`src/rtl/loader_pkg.sv`:
```
// Shared constants for the boot-time program loader.
// State encodings are plain 3-bit constants so older tooling can use them.
package loader_pkg;

    localparam int HDR_BYTES      = 2;
    localparam int BYTES_PER_WORD = 4;

    localparam logic [2:0] IDLE = 3'd0;
    localparam logic [2:0] HDR0 = 3'd1;
    localparam logic [2:0] HDR1 = 3'd2;
    localparam logic [2:0] LOAD = 3'd3;
    localparam logic [2:0] CHK  = 3'd4;
    localparam logic [2:0] DONE = 3'd5;
    localparam logic [2:0] ERR  = 3'd6;

endpackage

```
`src/rtl/prog_loader_if.sv`:
```
// Byte-stream input, instruction-memory write port and core status.
// master drives the stream and start; slave is the loader.
interface prog_loader_if #(
    parameter int ADDR_WIDTH = 64,
    parameter int INST_WIDTH = 32
);
    logic                  start;
    logic                  in_valid;
    logic [7:0]            in_data;
    logic                  in_ready;
    logic                  mem_wr_en;
    logic [ADDR_WIDTH-1:0] mem_wr_addr;
    logic [INST_WIDTH-1:0] mem_wr_data;
    logic                  core_hold;
    logic                  done;
    logic                  error;

    modport master (
        output start, in_valid, in_data,
        input  in_ready, mem_wr_en, mem_wr_addr, mem_wr_data,
        input  core_hold, done, error
    );

    modport slave (
        input  start, in_valid, in_data,
        output in_ready, mem_wr_en, mem_wr_addr, mem_wr_data,
        output core_hold, done, error
    );
endinterface

```
`src/rtl/word_assembler.sv`:
```
// Packs little-endian bytes into 32-bit words; word_valid flags the
// cycle in which the 4th byte is presented (word is combinational then).
module word_assembler
    import loader_pkg::*;
(
    input  logic        clk,
    input  logic        rst,
    input  logic        clr,
    input  logic        en,
    input  logic [7:0]  byte_in,
    output logic        word_valid,
    output logic [31:0] word
);
    logic [1:0]  bcnt;
    logic [23:0] sr;

    assign word_valid = en && (bcnt == 2'(BYTES_PER_WORD - 1));
    assign word       = {byte_in, sr};

    // Shift earlier bytes down so byte0 ends in the low lane.
    always_ff @(posedge clk or negedge rst) begin
        if (!rst) begin
            bcnt <= '0;
            sr   <= '0;
        end else if (clr) begin
            bcnt <= '0;
        end else if (en) begin
            bcnt <= bcnt + 2'd1;
            sr   <= {byte_in, sr[23:8]};
        end
    end
endmodule

```
`src/rtl/prog_loader.sv`:
```
// Boot loader: header N, N little-endian words into imem, then releases core.
// Define LOADER_CHKSUM_EN to require a trailing XOR checksum byte.
module prog_loader
    import loader_pkg::*;
#(
    parameter int INST_WIDTH = 32,
    parameter int DEPTH      = 80,
    parameter int ADDR_WIDTH = 64
) (
    input  logic          clk,
    input  logic          rst,
    prog_loader_if.slave  bus
);
    logic [2:0]  state, state_nx;
    logic        ready_nx;
    logic [7:0]  n_lo;
    logic [15:0] n_words, n_hdr, wcnt;
    logic        acc, start_go, word_valid, last_word;
    logic [31:0] word;
`ifdef LOADER_CHKSUM_EN
    logic [7:0]  csum;
`endif

    assign acc       = bus.in_valid && bus.in_ready;
    assign start_go  = bus.start &&
                       (state == IDLE || state == DONE || state == ERR);
    assign n_hdr     = {bus.in_data, n_lo};
    assign last_word = word_valid && (wcnt == n_words - 16'd1);

    word_assembler u_asm (
        .clk        (clk),
        .rst        (rst),
        .clr        (start_go),
        .en         (acc && state == LOAD),
        .byte_in    (bus.in_data),
        .word_valid (word_valid),
        .word       (word)
    );

    // Next-state and next-ready decode.
    always_comb begin
        state_nx = state;
        unique case (state)
            IDLE, DONE, ERR: if (bus.start) state_nx = HDR0;
            HDR0: if (acc) state_nx = HDR1;
            HDR1: begin
                if (acc) begin
                    if (n_hdr == 16'd0 || n_hdr > 16'(DEPTH))
                        state_nx = ERR;
                    else
                        state_nx = LOAD;
                end
            end
`ifdef LOADER_CHKSUM_EN
            LOAD: if (last_word) state_nx = CHK;
            CHK: begin
                if (acc)
                    state_nx = (bus.in_data == csum) ? DONE : ERR;
            end
`else
            LOAD: begin
                if (bus.mem_wr_en && wcnt == n_words - 16'd1)
                    state_nx = DONE;
            end
`endif
            default: state_nx = IDLE;
        endcase
        ready_nx = (state_nx == HDR0) || (state_nx == HDR1) ||
                   (state_nx == LOAD) || (state_nx == CHK);
`ifndef LOADER_CHKSUM_EN
        // Stop taking bytes while the final word's strobe is in flight.
        if (last_word) ready_nx = 1'b0;
`endif
    end

    // Registered state, outputs, counters and header capture.
    always_ff @(posedge clk or negedge rst) begin
        if (!rst) begin
            state           <= IDLE;
            bus.in_ready    <= 1'b0;
            bus.mem_wr_en   <= 1'b0;
            bus.mem_wr_addr <= '0;
            bus.mem_wr_data <= '0;
            bus.core_hold   <= 1'b1;
            bus.done        <= 1'b0;
            bus.error       <= 1'b0;
            n_lo            <= '0;
            n_words         <= '0;
            wcnt            <= '0;
`ifdef LOADER_CHKSUM_EN
            csum            <= '0;
`endif
        end else begin
            state         <= state_nx;
            bus.in_ready  <= ready_nx;
            bus.done      <= (state_nx == DONE);
            bus.error     <= (state_nx == ERR);
            bus.core_hold <= (state_nx != DONE);
            bus.mem_wr_en <= word_valid;
            if (word_valid) begin
                bus.mem_wr_addr <= ADDR_WIDTH'(wcnt);
                bus.mem_wr_data <= INST_WIDTH'(word);
            end
            if (start_go)
                wcnt <= '0;
            else if (bus.mem_wr_en)
                wcnt <= wcnt + 16'd1;
            if (acc && state == HDR0) n_lo <= bus.in_data;
            if (acc && state == HDR1) n_words <= n_hdr;
`ifdef LOADER_CHKSUM_EN
            if (start_go)
                csum <= '0;
            else if (acc && (state == HDR0 || state == HDR1 || state == LOAD))
                csum <= csum ^ bus.in_data;
`endif
        end
    end
endmodule

```
`src/flat_wrapper.sv`:
```
// flat-port wrapper written by rule: the top's interface ports become plain ports
module prog_loader_flat import loader_pkg::*;
#(
    parameter int INST_WIDTH = 32,
    parameter int DEPTH      = 80,
    parameter int ADDR_WIDTH = 64
)
  (clk, rst, bus_start, bus_in_valid, bus_in_data, bus_in_ready, bus_mem_wr_en, bus_mem_wr_addr, bus_mem_wr_data, bus_core_hold, bus_done, bus_error);
  prog_loader_if #(.ADDR_WIDTH(ADDR_WIDTH), .INST_WIDTH(INST_WIDTH)) bus_i ();
  input  logic clk;
  input  logic rst;
  input wire logic [$bits(bus_i.start)-1:0] bus_start;
  input wire logic [$bits(bus_i.in_valid)-1:0] bus_in_valid;
  input wire logic [$bits(bus_i.in_data)-1:0] bus_in_data;
  output wire logic [$bits(bus_i.in_ready)-1:0] bus_in_ready;
  output wire logic [$bits(bus_i.mem_wr_en)-1:0] bus_mem_wr_en;
  output wire logic [$bits(bus_i.mem_wr_addr)-1:0] bus_mem_wr_addr;
  output wire logic [$bits(bus_i.mem_wr_data)-1:0] bus_mem_wr_data;
  output wire logic [$bits(bus_i.core_hold)-1:0] bus_core_hold;
  output wire logic [$bits(bus_i.done)-1:0] bus_done;
  output wire logic [$bits(bus_i.error)-1:0] bus_error;
  assign bus_i.start = bus_start;
  assign bus_i.in_valid = bus_in_valid;
  assign bus_i.in_data = bus_in_data;
  assign bus_in_ready = bus_i.in_ready;
  assign bus_mem_wr_en = bus_i.mem_wr_en;
  assign bus_mem_wr_addr = bus_i.mem_wr_addr;
  assign bus_mem_wr_data = bus_i.mem_wr_data;
  assign bus_core_hold = bus_i.core_hold;
  assign bus_done = bus_i.done;
  assign bus_error = bus_i.error;
  prog_loader #(.INST_WIDTH(INST_WIDTH), .DEPTH(DEPTH), .ADDR_WIDTH(ADDR_WIDTH)) u_core (.clk(clk), .rst(rst), .bus(bus_i));
endmodule
```
`config.mk`:
```
export PLATFORM = asap7
export DESIGN_NAME = prog_loader_flat
export DESIGN_NICKNAME = d
export VERILOG_FILES = /design/src/rtl/loader_pkg.sv /design/src/rtl/prog_loader_if.sv /design/src/rtl/word_assembler.sv /design/src/rtl/prog_loader.sv /design/src/flat_wrapper.sv
export SDC_FILE = /design/constraint.sdc
export NUM_CORES = 1
export LEC_CHECK = 0
export BUFFER_PORTS_ARGS = -buffer_cell BUFx2_ASAP7_75t_R
export CAP_MARGIN = 20
export CORE_ASPECT_RATIO = 0.5
export CORE_UTILIZATION = 55
export CORNER = BC
export DETAILED_ROUTE_END_ITERATION = 16
export PLACE_DENSITY = 0.87
export SKIP_CTS_REPAIR_TIMING = 1
export SLEW_MARGIN = 10
export SYNTH_ARGS = -nofsm -noshare
export SYNTH_HDL_FRONTEND = slang
export SYNTH_SLANG_ARGS = --single-unit
export TNS_END_PERCENT = 100
```
`constraint.sdc`:
```
# times in ps, capacitances in fF
create_clock -name clk -period 399 [get_ports clk]
set_clock_uncertainty 5 [all_clocks]
set_input_delay 0 -clock clk [delete_from_list [all_inputs] [get_ports clk]]
set_output_delay 0 -clock clk [all_outputs]
set_load 2 [all_outputs]
```
Yosys cells after proc, flatten, opt, wreduce, memory -nomap -nowiden
Index checks and enable logic that the tools add are counted.
Operators by class
  add/subtract/negate cells: 3
  $lt $le $gt $ge: 1
  equality and inequality tests: 14
  multiplexer cells: 11
  bitwise operators: 1
  reductions and logical operators: 20
Operators with widths (number)
  16-bit two-way mux: 2
  16-bit by 1-bit adder with 16-bit output, second input constant: 1
  16-bit == test: 1
  16-bit by 7-bit > comparator with 1-bit output, second input constant: 1
  16-bit logical NOT: 1
  16-bit by 1-bit subtractor with 16-bit output, second input constant: 1
  3-bit == test, second input constant: 5
  3-bit two-way mux: 5
  3-bit by 2-bit == test with 1-bit output, second input constant: 4
  3-bit one-hot mux with 4 select lines: 1
  1-bit logical AND: 8
  3-bit by 1-bit == test with 1-bit output, second input constant: 2
  1-bit logical OR: 6
  2-bit two-way mux: 2
  2-bit nonzero test: 2
  3-bit logical NOT: 1
  3-bit != test, second input constant: 1
  3-bit OR reduction: 1
  2-bit by 1-bit adder with 2-bit output, second input constant: 1
  2-bit == test, second input constant: 1
  2-bit AND reduction: 1
  1-bit two-way mux: 1
  1-bit inverter: 1
Storage, ports and cells
  flip-flop bits (word level): 122
  output and inout port bits: 101
  logic and storage cells: 63

Depth between registers and ports, before layout
Gate-level depths: netlist (run 1).
  word-level depth: 10
  gate-level depth with buffers: 10

Hierarchy
A second synthesis (run 1) with hierarchy kept.
Unflattened totals
  cell total of the unflattened synthesis: 656
  area total of the unflattened synthesis: 91.956 µm²
By module, submodules not included
  prog_loader: times used 1, cells an instance 533, area an instance 74.110 µm²
  word_assembler: times used 1, cells an instance 123, area an instance 17.846 µm²

Worst setup path before layout (run 1)
OpenSTA, ideal clock, no wires.
  path type: reg2reg
  from: register u_core.wcnt[2]
  to: register u_core.wcnt[15]
  library setup time: 14.6 ps
  arrival time: 266.9 ps
  data required time: 379.4 ps
  slack: 112.6 ps
  stages on the path, launching flop included: 9
  buffers on the path: 1
  clock period less this slack: 286.4 ps
  cells stage by stage: DFFASRHQNx1 BUFx6f OR5x1 OR3x2 OR5x1 OR2x6 OR5x1 XOR2x2 AND2x4
Between the ends
  word-level cells in the longest chain between the ends: 3
Ends and longest elaborated chain
  from (decl): RTL line prog_loader.sv:17  | logic [15:0] n_words, n_hdr, wcnt;
  from (signal assigned): RTL line prog_loader.sv:107  | wcnt <= wcnt + 16'd1;
  16-bit by 1-bit adder with 16-bit output: RTL line prog_loader.sv:107
  16-bit two-way mux: RTL line prog_loader.sv:106  | else if (bus.mem_wr_en)
  16-bit two-way mux: RTL line prog_loader.sv:104  | if (start_go)
Every way passes these cells. The select of a mux whose other input is x is not followed.
A chain may end at the register's enable or synchronous reset.

Worst setup path in the final report (run 1)
  from: register u_core.state[1]
  to: register, netlist name u_core.bus.mem_wr_data[6]
Between the ends
  word-level cells in the longest chain between the ends: 3
Ends and longest elaborated chain
  from (decl): RTL line prog_loader.sv:14  | logic [2:0] state, state_nx;
  from (signal assigned): RTL line prog_loader.sv:94  | state <= state_nx;
  3-bit by 2-bit == test with 1-bit output: RTL line prog_loader.sv:34  | .en (acc && state == LOAD),
  1-bit logical AND: RTL line prog_loader.sv:34
  1-bit logical AND: RTL line word_assembler.sv:17  | assign word_valid = en && (bcnt == 2'(BYTES_PER_WORD - 1));
Every way passes these cells.

==> flow_summary.yaml, run 1 <==
pwr:
  power_w: 0.00226
  power.density_nw_per_um2: 20900
  p_leak_nw: 53.5
  ir_worst_vdd_uv: 6050
synthesis:
  synth_seq_area_share: 0.516
  synth_area_leaders: "DFFASRHQNx1, NAND2x1, BUFx2"
  avgSynthCellArea_um2: 0.147
  synth.top_cell.area_share: 0.516
  synth-seq-cells: 122
  synth_cells: 609
  ys_types: 33
  yosysWarnings: 1
  syn-cell-area_um2: 89.7
  yosysTopAreaCell: "DFFASRHQNx1"
setup_path:
  r2r_cells: 8
  path_delay_family: "buffers and inverters"
  path_depth: 8
  crit_path_frequent_cell: "BUFx3"
  worst-path-buf-inv: 4
  slowest_stage: "INVx2"
  critPathRequiredTime_ps: 440
  max_stage_delay_ps: 55
  crit_arrival_ps: 365
  crit_fanout: 37
  critPathCaptureType: "flop"
  crit_type: "flop to flop"
  crit_chain: "INVx1, AND4x1, NAND2x1, OR3x1, BUFx3, INVx2, BUFx3, OA21x2"
  start_kind: "flop"
min_path:
  hp-class: "input port to flop"
  whs_path_depth: 6
place:
  place_inst: 838
  place.gp.congestion: 0.571
  portBuffers: 64
  dp_hpwl_mm: 1.15
die:
  start_util: 0.560
  fp-row-count: 33
  fp.dieArea_um2: 221
  core_um2: 160
  die_y_um: 11.0
  io_pins: 113
  die_w_um: 20.1
run:
  maxCapViolations: 0
global_route:
  grt_pass1_vias: 5365
  grt_overflow: 0
  grt_start_max_net_pins: 72
  grt_first_pass_wirelength_mm: 2.61
  track_usage: 0.0907
clock_tree:
  clock_sinks: 122
  clk_path_buf_depth: 2
  cts_tree: "built"
  clk_latency_ps: 64
  htree_num_levels: 4
  numCtsBuffers: 17
  root_buffer: "BUFx4"
  clkTransAtPathRegs_ps: 10
routing:
  viasPerCell: 6.62
  drc: 0
  first_iter_violations: 236
  postRouteAntennaNets: 0
  num_vias: 6106
  first_pass_iters: 4
  wl_mm: 1.73
  wl_per_cell_um: 1.88
cells_and_area:
  diodes: 0
  final_cells: 923
  fillers: 699
  multi_input_area_um2: 34.7
  syn_to_final_growth_pct: 20.5
  final-seq-area_um2: 46.2
  drive_gt1_frac: 0.317
  fin_nets: 858
timing:
  setup_viol: 0
  worstMarginPinSlew_ps: 134
  whs_ps: 3.11
  finalHoldViolCount: 0
  maxSlewViolCount: 0
  rsz0062_at_grt: "false"
  period_share: 0.814
  max_freq_ghz: 3.08
  slew_headroom: 0.581
  layout_min_cycle_time_ps: 325
  finalSetupTns_ps: 0
status:
  outcome: "completed"
## cells by family after synthesis
kind of cell | after synthesis | share of synthesized area
AND/OR/NAND/NOR | 200 | 0.206
buffers and inverters | 144 | 0.0963
AO/OA/AOI/OAI | 112 | 0.129
XOR/XNOR | 29 | 0.0519
other | 2 | 0.000976
flip-flops | 122 | 0.516
## routing by layer
metal | up-vias | global-route usage | wire, um
M7 | - | 0 | 0
M6 | 0 | 0 | 0
M5 | 0 | 0.0227 | 57
M4 | 82 | 0.0357 | 236
M3 | 511 | 0.174 | 839
M2 | 3281 | 0.214 | 600
M1 | 2232 | - | -
## registers in the layout, indices dropped and copies added, names as in the netlist
signal and cells:
u_core.bus.done 1, u_core.bus.mem_wr_en 1, u_core.n_words 16, u_core.bus.mem_wr_addr 16, u_core.bus.in_ready 1, u_core.wcnt 16, u_core.n_lo 8, u_core.u_asm.sr 24
u_core.bus.mem_wr_data 32, u_core.bus.core_hold 1, u_core.state 3, u_core.bus.error 1, u_core.u_asm.bcnt 2
## worst reg2reg max path, stage delays in order (launching register included)
cell         delay (ps)
DFFASRHQNx1          53
INVx1                25
AND4x1               30
NAND2x1              10
OR3x1                21
BUFx3                26
INVx2                57
BUFx3                58
OA21x2               23
## synth_stat cells
| cell type | number |
|---|---|
| AND2x4 | 1 |
| AND5x1 | 1 |
| NOR3x1 | 1 |
| OR3x2 | 1 |
| XOR2x2 | 9 |
| OAI21x1 | 2 |
| OR4x1 | 5 |
| DFFASRHQNx1 | 122 |
| BUFx6f | 1 |
| OA211x2 | 1 |
| AOI21x1 | 27 |
| OR2x2 | 3 |
| OR3x4 | 1 |
| AND2x2 | 18 |
| TIEHIx1 | 1 |
| INVx1 | 66 |
| OR2x6 | 1 |
| XNOR2x2 | 20 |
| AND4x1 | 12 |
| AO21x1 | 27 |
| TIELOx1 | 1 |
| OA21x2 | 54 |
| NOR2x1 | 21 |
| INVx2 | 1 |
| OA222x2 | 1 |
| AND3x1 | 43 |
| OR4x2 | 1 |
| OR2x4 | 3 |
| NAND3x1 | 1 |
| BUFx2 | 76 |
| OR3x1 | 9 |
| NAND2x1 | 69 |
| OR5x1 | 9 |
## cells in the final DEF (no fill, tap or decap), types with 8 or more instances in the layout
| cell | count |
|---|---|
| DFFASRHQNx1 | 122 |
| OR5x1 | 9 |
| TIEHIx1 | 122 |
| AND2x2 | 18 |
| AOI21x1 | 27 |
| OA21x2 | 54 |
| AO21x1 | 27 |
| OR3x1 | 9 |
| XOR2x2 | 9 |
| TIELOx1 | 48 |
| BUFx3 | 8 |
| NAND2x1 | 69 |
| BUFx10 | 16 |
| AND4x1 | 12 |
| NOR2x1 | 21 |
| INVx1 | 66 |
| AND3x1 | 43 |
| BUFx2 | 119 |
| XNOR2x2 | 20 |
## report_power, final
part	switching [W]	internal, W	leakage, nW	total (W)
registers	0.000168	0.000709	14.1	0.000877
logic	0.000412	0.000448	34.7	0.000861
clock network	0.000189	0.000333	4.70	0.000522
## metrics by stage
step / util / area, um^2 / worst slack [ps]
finish: 0.674 / 108 / 74.3
global route: 0.674 / 108 / 63.3
CTS: 0.648 / 104 / 86.3
detailed placement: 0.616 / 98.7 / 87.7
global placement: 0.616 / 98.7 / 89.7
floorplan: - / 97.0 / 113
## layout make-up
| class | count | area share |
|---|---|---|
| clock inverters | 5 | 0.00351 |
| clock buffers | 25 | 0.0438 |
| well taps | 66 | 0.0178 |
| multi-input cells | 341 | 0.321 |
| repair buffers | 127 | 0.0897 |
| tie cells | 170 | 0.0688 |
| inverters | 67 | 0.0273 |
| flip-flops and latches | 122 | 0.428 |
## final timing paths
path                                         start                        end  slack (ps)
worst min register to register  u_core.u_asm.sr[5]         u_core.u_asm.sr[5]          36
max in group asynchronous                      rst       u_core.bus.core_hold         290
worst min-delay path                bus_in_data[5]         u_core.n_words[13]           3
min in group asynchronous                      rst        u_core.u_asm.sr[19]          10
worst max-delay path               u_core.state[1]  u_core.bus.mem_wr_data[6]          74
worst max register to register     u_core.state[1]  u_core.bus.mem_wr_data[6]          74
Power figures use the tool's default switching activity.
==> run 2, diff against run 1 <==
clock period = 300 ps   (was 399 ps; I/O delays follow)
==> run 2 against run 1 <==
Compared with the run above:
- register-to-register slack worse by 65 ps
- wire length is 2.7% higher
- total power increased by 36%
- count of clock-buffer cells in the layout down 2
- largest power group is now combinational cells
- die area is the same
- highest routed layer unchanged
- setup slack worse by 65 ps
- largest cell class unchanged
- first-iteration DRC count shrank 30%
- sequential share of layout area down 0.75 points
==> flow_summary.yaml, run 2 (synthesized netlist as in run 1, its figures left out) <==
cells_and_area:
  diodes: 0
  fillers: 729
  top_register: "u_core.bus.mem_wr_data"
  top_regs: "u_core.bus.mem_wr_data (32), u_core.u_asm.sr (24)"
  fin_nets: 873
  final_cells: 940
  drive_gt1_frac: 0.332
  syn_to_final_growth_pct: 22.7
  design_area_um2: 110
  fin_util: 0.687
  layout_common_cells: "DFFASRHQNx1, TIEHIx1, BUFx2"
  largest_reg_flops: 32
place:
  dpl_cell_area_um2: 100
  dp_hpwl_mm: 1.21
  place_inst: 856
  portBuffers: 64
  place.gp.congestion: 0.578
routing:
  first_pass_iters: 4
  drc: 0
  first_iter_violations: 166
  viasPerCell: 6.60
  postRouteAntennaNets: 0
  wl_per_cell_um: 1.89
  wl_mm: 1.78
  num_vias: 6200
setup_path:
  crit_chain: "AND4x2, AND4x1, XNOR2x2, OR5x1, OR5x1, OA21x2, INVx1, AND2x2"
  crit_path_frequent_cell: "OR5x1"
  start_kind: "flop"
  r2r_cells: 8
  slowest_stage: "DFFASRHQNx1"
  crit_fanout: 7
  critPathCaptureType: "flop"
  crit_type: "flop to flop"
  crit_arrival_ps: 332
  max_stage_delay_ps: 51
  critPathRequiredTime_ps: 341
  r2r_setup_slack_ps: 9
pwr:
  pwr-share-comb: 0.395
  switchingPower_w: 0.00106
  power.density_nw_per_um2: 27900
  ir_worst_vdd_uv: 7630
  p_clk_frac: 0.237
  p_int_w: 0.00201
  switching_share: 0.344
  seqPwrFrac: 0.367
  power_w: 0.00307
  p_leak_nw: 55.3
die:
  fp-row-count: 33
  core_um2: 160
  die_y_um: 11.0
  fp.dieArea_um2: 221
  io_pins: 113
  start_util: 0.560
  die_w_um: 20.1
timing:
  finalHoldViolCount: 0
  finalSetupTns_ps: 0
  maxSlewViolCount: 0
  slew_headroom: 0.658
  max_freq_ghz: 3.44
  rsz0062_at_grt: "false"
  period_share: 0.970
  setup_viol: 0
  worstMarginPinSlew_ps: 109
  layout_min_cycle_time_ps: 291
global_route:
  grt_overflow: 0
  grt_first_pass_wirelength_mm: 2.69
  grt_start_max_net_pins: 60
  grt_pass1_vias: 5492
  track_usage: 0.0947
run:
  maxCapViolations: 0
clock_tree:
  htree_num_levels: 4
  numCtsBuffers: 17
  root_buffer: "BUFx4"
  clock_sinks: 122
  clk_path_buf_depth: 2
  clkTransAtPathRegs_ps: 12
  cts_tree: "built"
  clk_latency_ps: 64
status:
  outcome: "completed"
min_path:
  hp-class: "input port to async pin"
[run 2: worst max-delay path, delay by kind of cell (launching register included)]
kind	cells	cell delay, ps
flip-flops	1	51
XOR/XNOR	1	29
AO/OA/AOI/OAI	1	22
buffers and inverters	1	12
AND/OR/NAND/NOR	5	152
[run 2: metrics by stage]
step	hold WS, ps	setup slack (ps)
after floorplan	-30.8	13.6
after global placement	3.27	16.8
after detailed placement	3.02	13.5
after CTS	-59.3	10.2
after global routing	1.30	4.33
final	1.91	9.00
[run 2: cell type report]
| class | count | area [um^2] | area share |
|---|---|---|---|
| flip-flops and latches | 122 | 46.2 | 0.420 |
| tie cells | 170 | 7.44 | 0.0676 |
| clock buffers | 23 | 4.59 | 0.0417 |
| clock inverters | 9 | 1.28 | 0.0117 |
| repair buffers | 142 | 10.9 | 0.0987 |
| well taps | 66 | 1.92 | 0.0175 |
| inverters | 67 | 2.95 | 0.0268 |
| multi-input cells | 341 | 34.7 | 0.316 |
[run 2: routing by layer]
metal	up-vias	wire, um	global-route usage
M2	3327	592	0.218
M3	535	874	0.187
M4	74	262	0.0359
M5	0	50	0.0250
M1	2264	-	-
M7	-	0	0
M6	0	0	0
[run 2: worst paths after layout]
kind                                     from                    endpoint
max in group asynchronous                 rst  u_core.bus.mem_wr_addr[11]
max reg2reg                 u_core.n_words[4]             u_core.bus.done
min reg2reg                u_core.u_asm.sr[5]          u_core.u_asm.sr[5]
max                         u_core.n_words[4]             u_core.bus.done
min                                       rst         u_core.u_asm.sr[19]
min in group clk               bus_in_data[4]          u_core.n_words[12]
[run 2: power by group through the flow]
stage               registers [W]  logic [W]  clock network (W)
finish                    0.00113    0.00121           0.000728
floorplan                 0.00113   0.000923                  0
global placement          0.00113    0.00115                  0
detailed placement        0.00114    0.00117                  0
global route              0.00114    0.00127           0.000753
CTS                       0.00113    0.00117           0.000729
==> run 3, diff against run 2 <==
PLACE_DENSITY = 0.79   (was 0.87)
==> run 3 against run 2 <==
Compared with the run above:
- hold slack worse by 0.068 ps
- critical path depth stayed put
- sequential cell count stayed put
- fmax is 0.23% lower
- combinational power hardly changed
- sequential share of layout area is 0.20 points higher
==> flow_summary.yaml, run 3 (synthesized netlist as in run 1, its figures left out) <==
clock_tree:
  clkTransAtPathRegs_ps: 13
  numCtsBuffers: 17
  clk_path_buf_depth: 2
  htree_num_levels: 4
  clock_sinks: 122
  cts_tree: "built"
  root_buffer: "BUFx4"
  clk_latency_ps: 62
setup_path:
  r2r-start: "u_core.n_words[4]"
  path_delay_family: "simple AND/OR/NAND/NOR gates"
  crit_start: "u_core.n_words[4]"
  critPathCaptureType: "flop"
  crit_chain: "AND4x2, AND4x1, XNOR2x2, OR5x1, OR5x1, OA21x2, INVx1, AND2x2"
  worst-path-buf-inv: 1
  max_stage_delay_ps: 52
  critPathRequiredTime_ps: 341
  start_kind: "flop"
  slowest_stage: "DFFASRHQNx1"
  crit_type: "flop to flop"
  crit_arrival_ps: 332
  crit_path_frequent_cell: "OR5x1"
  crit_fanout: 7
routing:
  drc: 0
  viasPerCell: 6.69
  drt-m2-wl_um: 617
  wl_m3_um: 871
  num_vias: 6290
  wl_mm: 1.79
  first_iter_violations: 130
  m4_length_um: 241
  first_pass_iters: 4
  wl_per_cell_um: 1.90
  postRouteAntennaNets: 0
global_route:
  grt_first_pass_wirelength_mm: 2.67
  grt_overflow: 0
  track_usage: 0.0938
  grt_pass1_vias: 5519
  grt_start_max_net_pins: 62
cells_and_area:
  top_register: "u_core.bus.mem_wr_data"
  fin_nets: 874
  largest_reg_flops: 32
  drive_gt1_frac: 0.333
  syn_to_final_growth_pct: 22.1
  final-seq-area_um2: 46.2
  top_regs: "u_core.bus.mem_wr_data (32), u_core.u_asm.sr (24)"
  multi_input_area_um2: 34.7
  layout_common_cells: "DFFASRHQNx1, TIEHIx1, BUFx2"
  diodes: 0
  fillers: 816
  fin_util: 0.683
die:
  fp.dieArea_um2: 221
  io_pins: 113
  die_w_um: 20.1
  fp-row-count: 33
  start_util: 0.560
  die_y_um: 11.0
  core_um2: 160
timing:
  worstMarginPinSlew_ps: 197
  rsz0062_at_grt: "false"
  finalHoldViolCount: 0
  layout_min_cycle_time_ps: 292
  finalSetupTns_ps: 0
  max_freq_ghz: 3.43
  maxSlewViolCount: 0
  slew_headroom: 0.383
  period_share: 0.972
  setup_viol: 0
place:
  dp_hpwl_mm: 1.20
  place.gp.congestion: 0.560
  portBuffers: 64
pwr:
  p_leak_nw: 55.0
  ir_worst_vdd_uv: 8570
  power.density_nw_per_um2: 27600
min_path:
  min-delay-start: "bus_in_data[4]"
  hp-class: "input port to flop"
status:
  outcome: "completed"
run:
  maxCapViolations: 0
[run 3: changes by cell type in the layout (fill, tap and decap cells not counted), sizes merged]
cell,previous run,this run
INV,74,77
BUF,165,163
CKINVDC,2,1
[run 3: layer usage]
| metal | global-route usage | vias up | share of wire |
|---|---|---|---|
| M1 | - | 2265 | - |
| M2 | 0.223 | 3463 | 0.35 |
| M3 | 0.181 | 492 | 0.49 |
| M4 | 0.0324 | 70 | 0.13 |
| M5 | 0.0263 | 0 | 0.032 |
| M6 | 0 | 0 | 0 |
| M7 | 0 | - | 0 |
[run 3: final timing paths]
kind | endpoint | depth (start not counted) | slack [ps]
max | u_core.bus.done | 8 | 8
min | u_core.bus.mem_wr_data[28] | 6 | 2
max reg2reg | u_core.bus.done | 8 | 8
min reg2reg | u_core.u_asm.sr[6] | 1 | 36
max in group asynchronous | u_core.bus.mem_wr_data[8] | 7 | 208
min in group asynchronous | u_core.bus.core_hold | 7 | 4
[run 3: area by class of cell]
cell class,instances,share of cell area
sequential,122,0.422
inverter,67,0.0269
clock buffer,20,0.0366
tie,170,0.0679
multi-input combinational,341,0.317
timing repair buffer,143,0.100
clock inverter,11,0.0111
tap,66,0.0176
[run 3: through the flow]
step / instance area (um^2) / worst slack (ps) / total power, W / hold WS, ps / std cells
6_report: 109 / 8.34 / 0.00303 / 1.84 / 940
5_1_grt: 109 / 3.43 / 0.00312 / 1.57 / 940
4_1_cts: 106 / 2.83 / 0.00298 / -47.5 / 886
3_5_place_dp: 100 / 7.82 / 0.00230 / 16.2 / 855
3_3_place_gp: 100 / 12.9 / 0.00229 / 16.2 / 855
2_1_floorplan: 97.0 / 13.6 / 0.00205 / -30.8 / 777
[run 3: worst min-delay path: stages]
cell    delay [ps]
BUFx2           10
BUFx2           12
BUFx2           13
BUFx2           14
BUFx2           16
AO21x1          16
[run 3: where the power goes]
part	internal (W)	total, W	switching [W]	leakage [nW]
Clock	0.000397	0.000680	0.000283	4.58
Sequential	0.000943	0.00114	0.000194	14.1
Combinational	0.000624	0.00121	0.000584	36.3
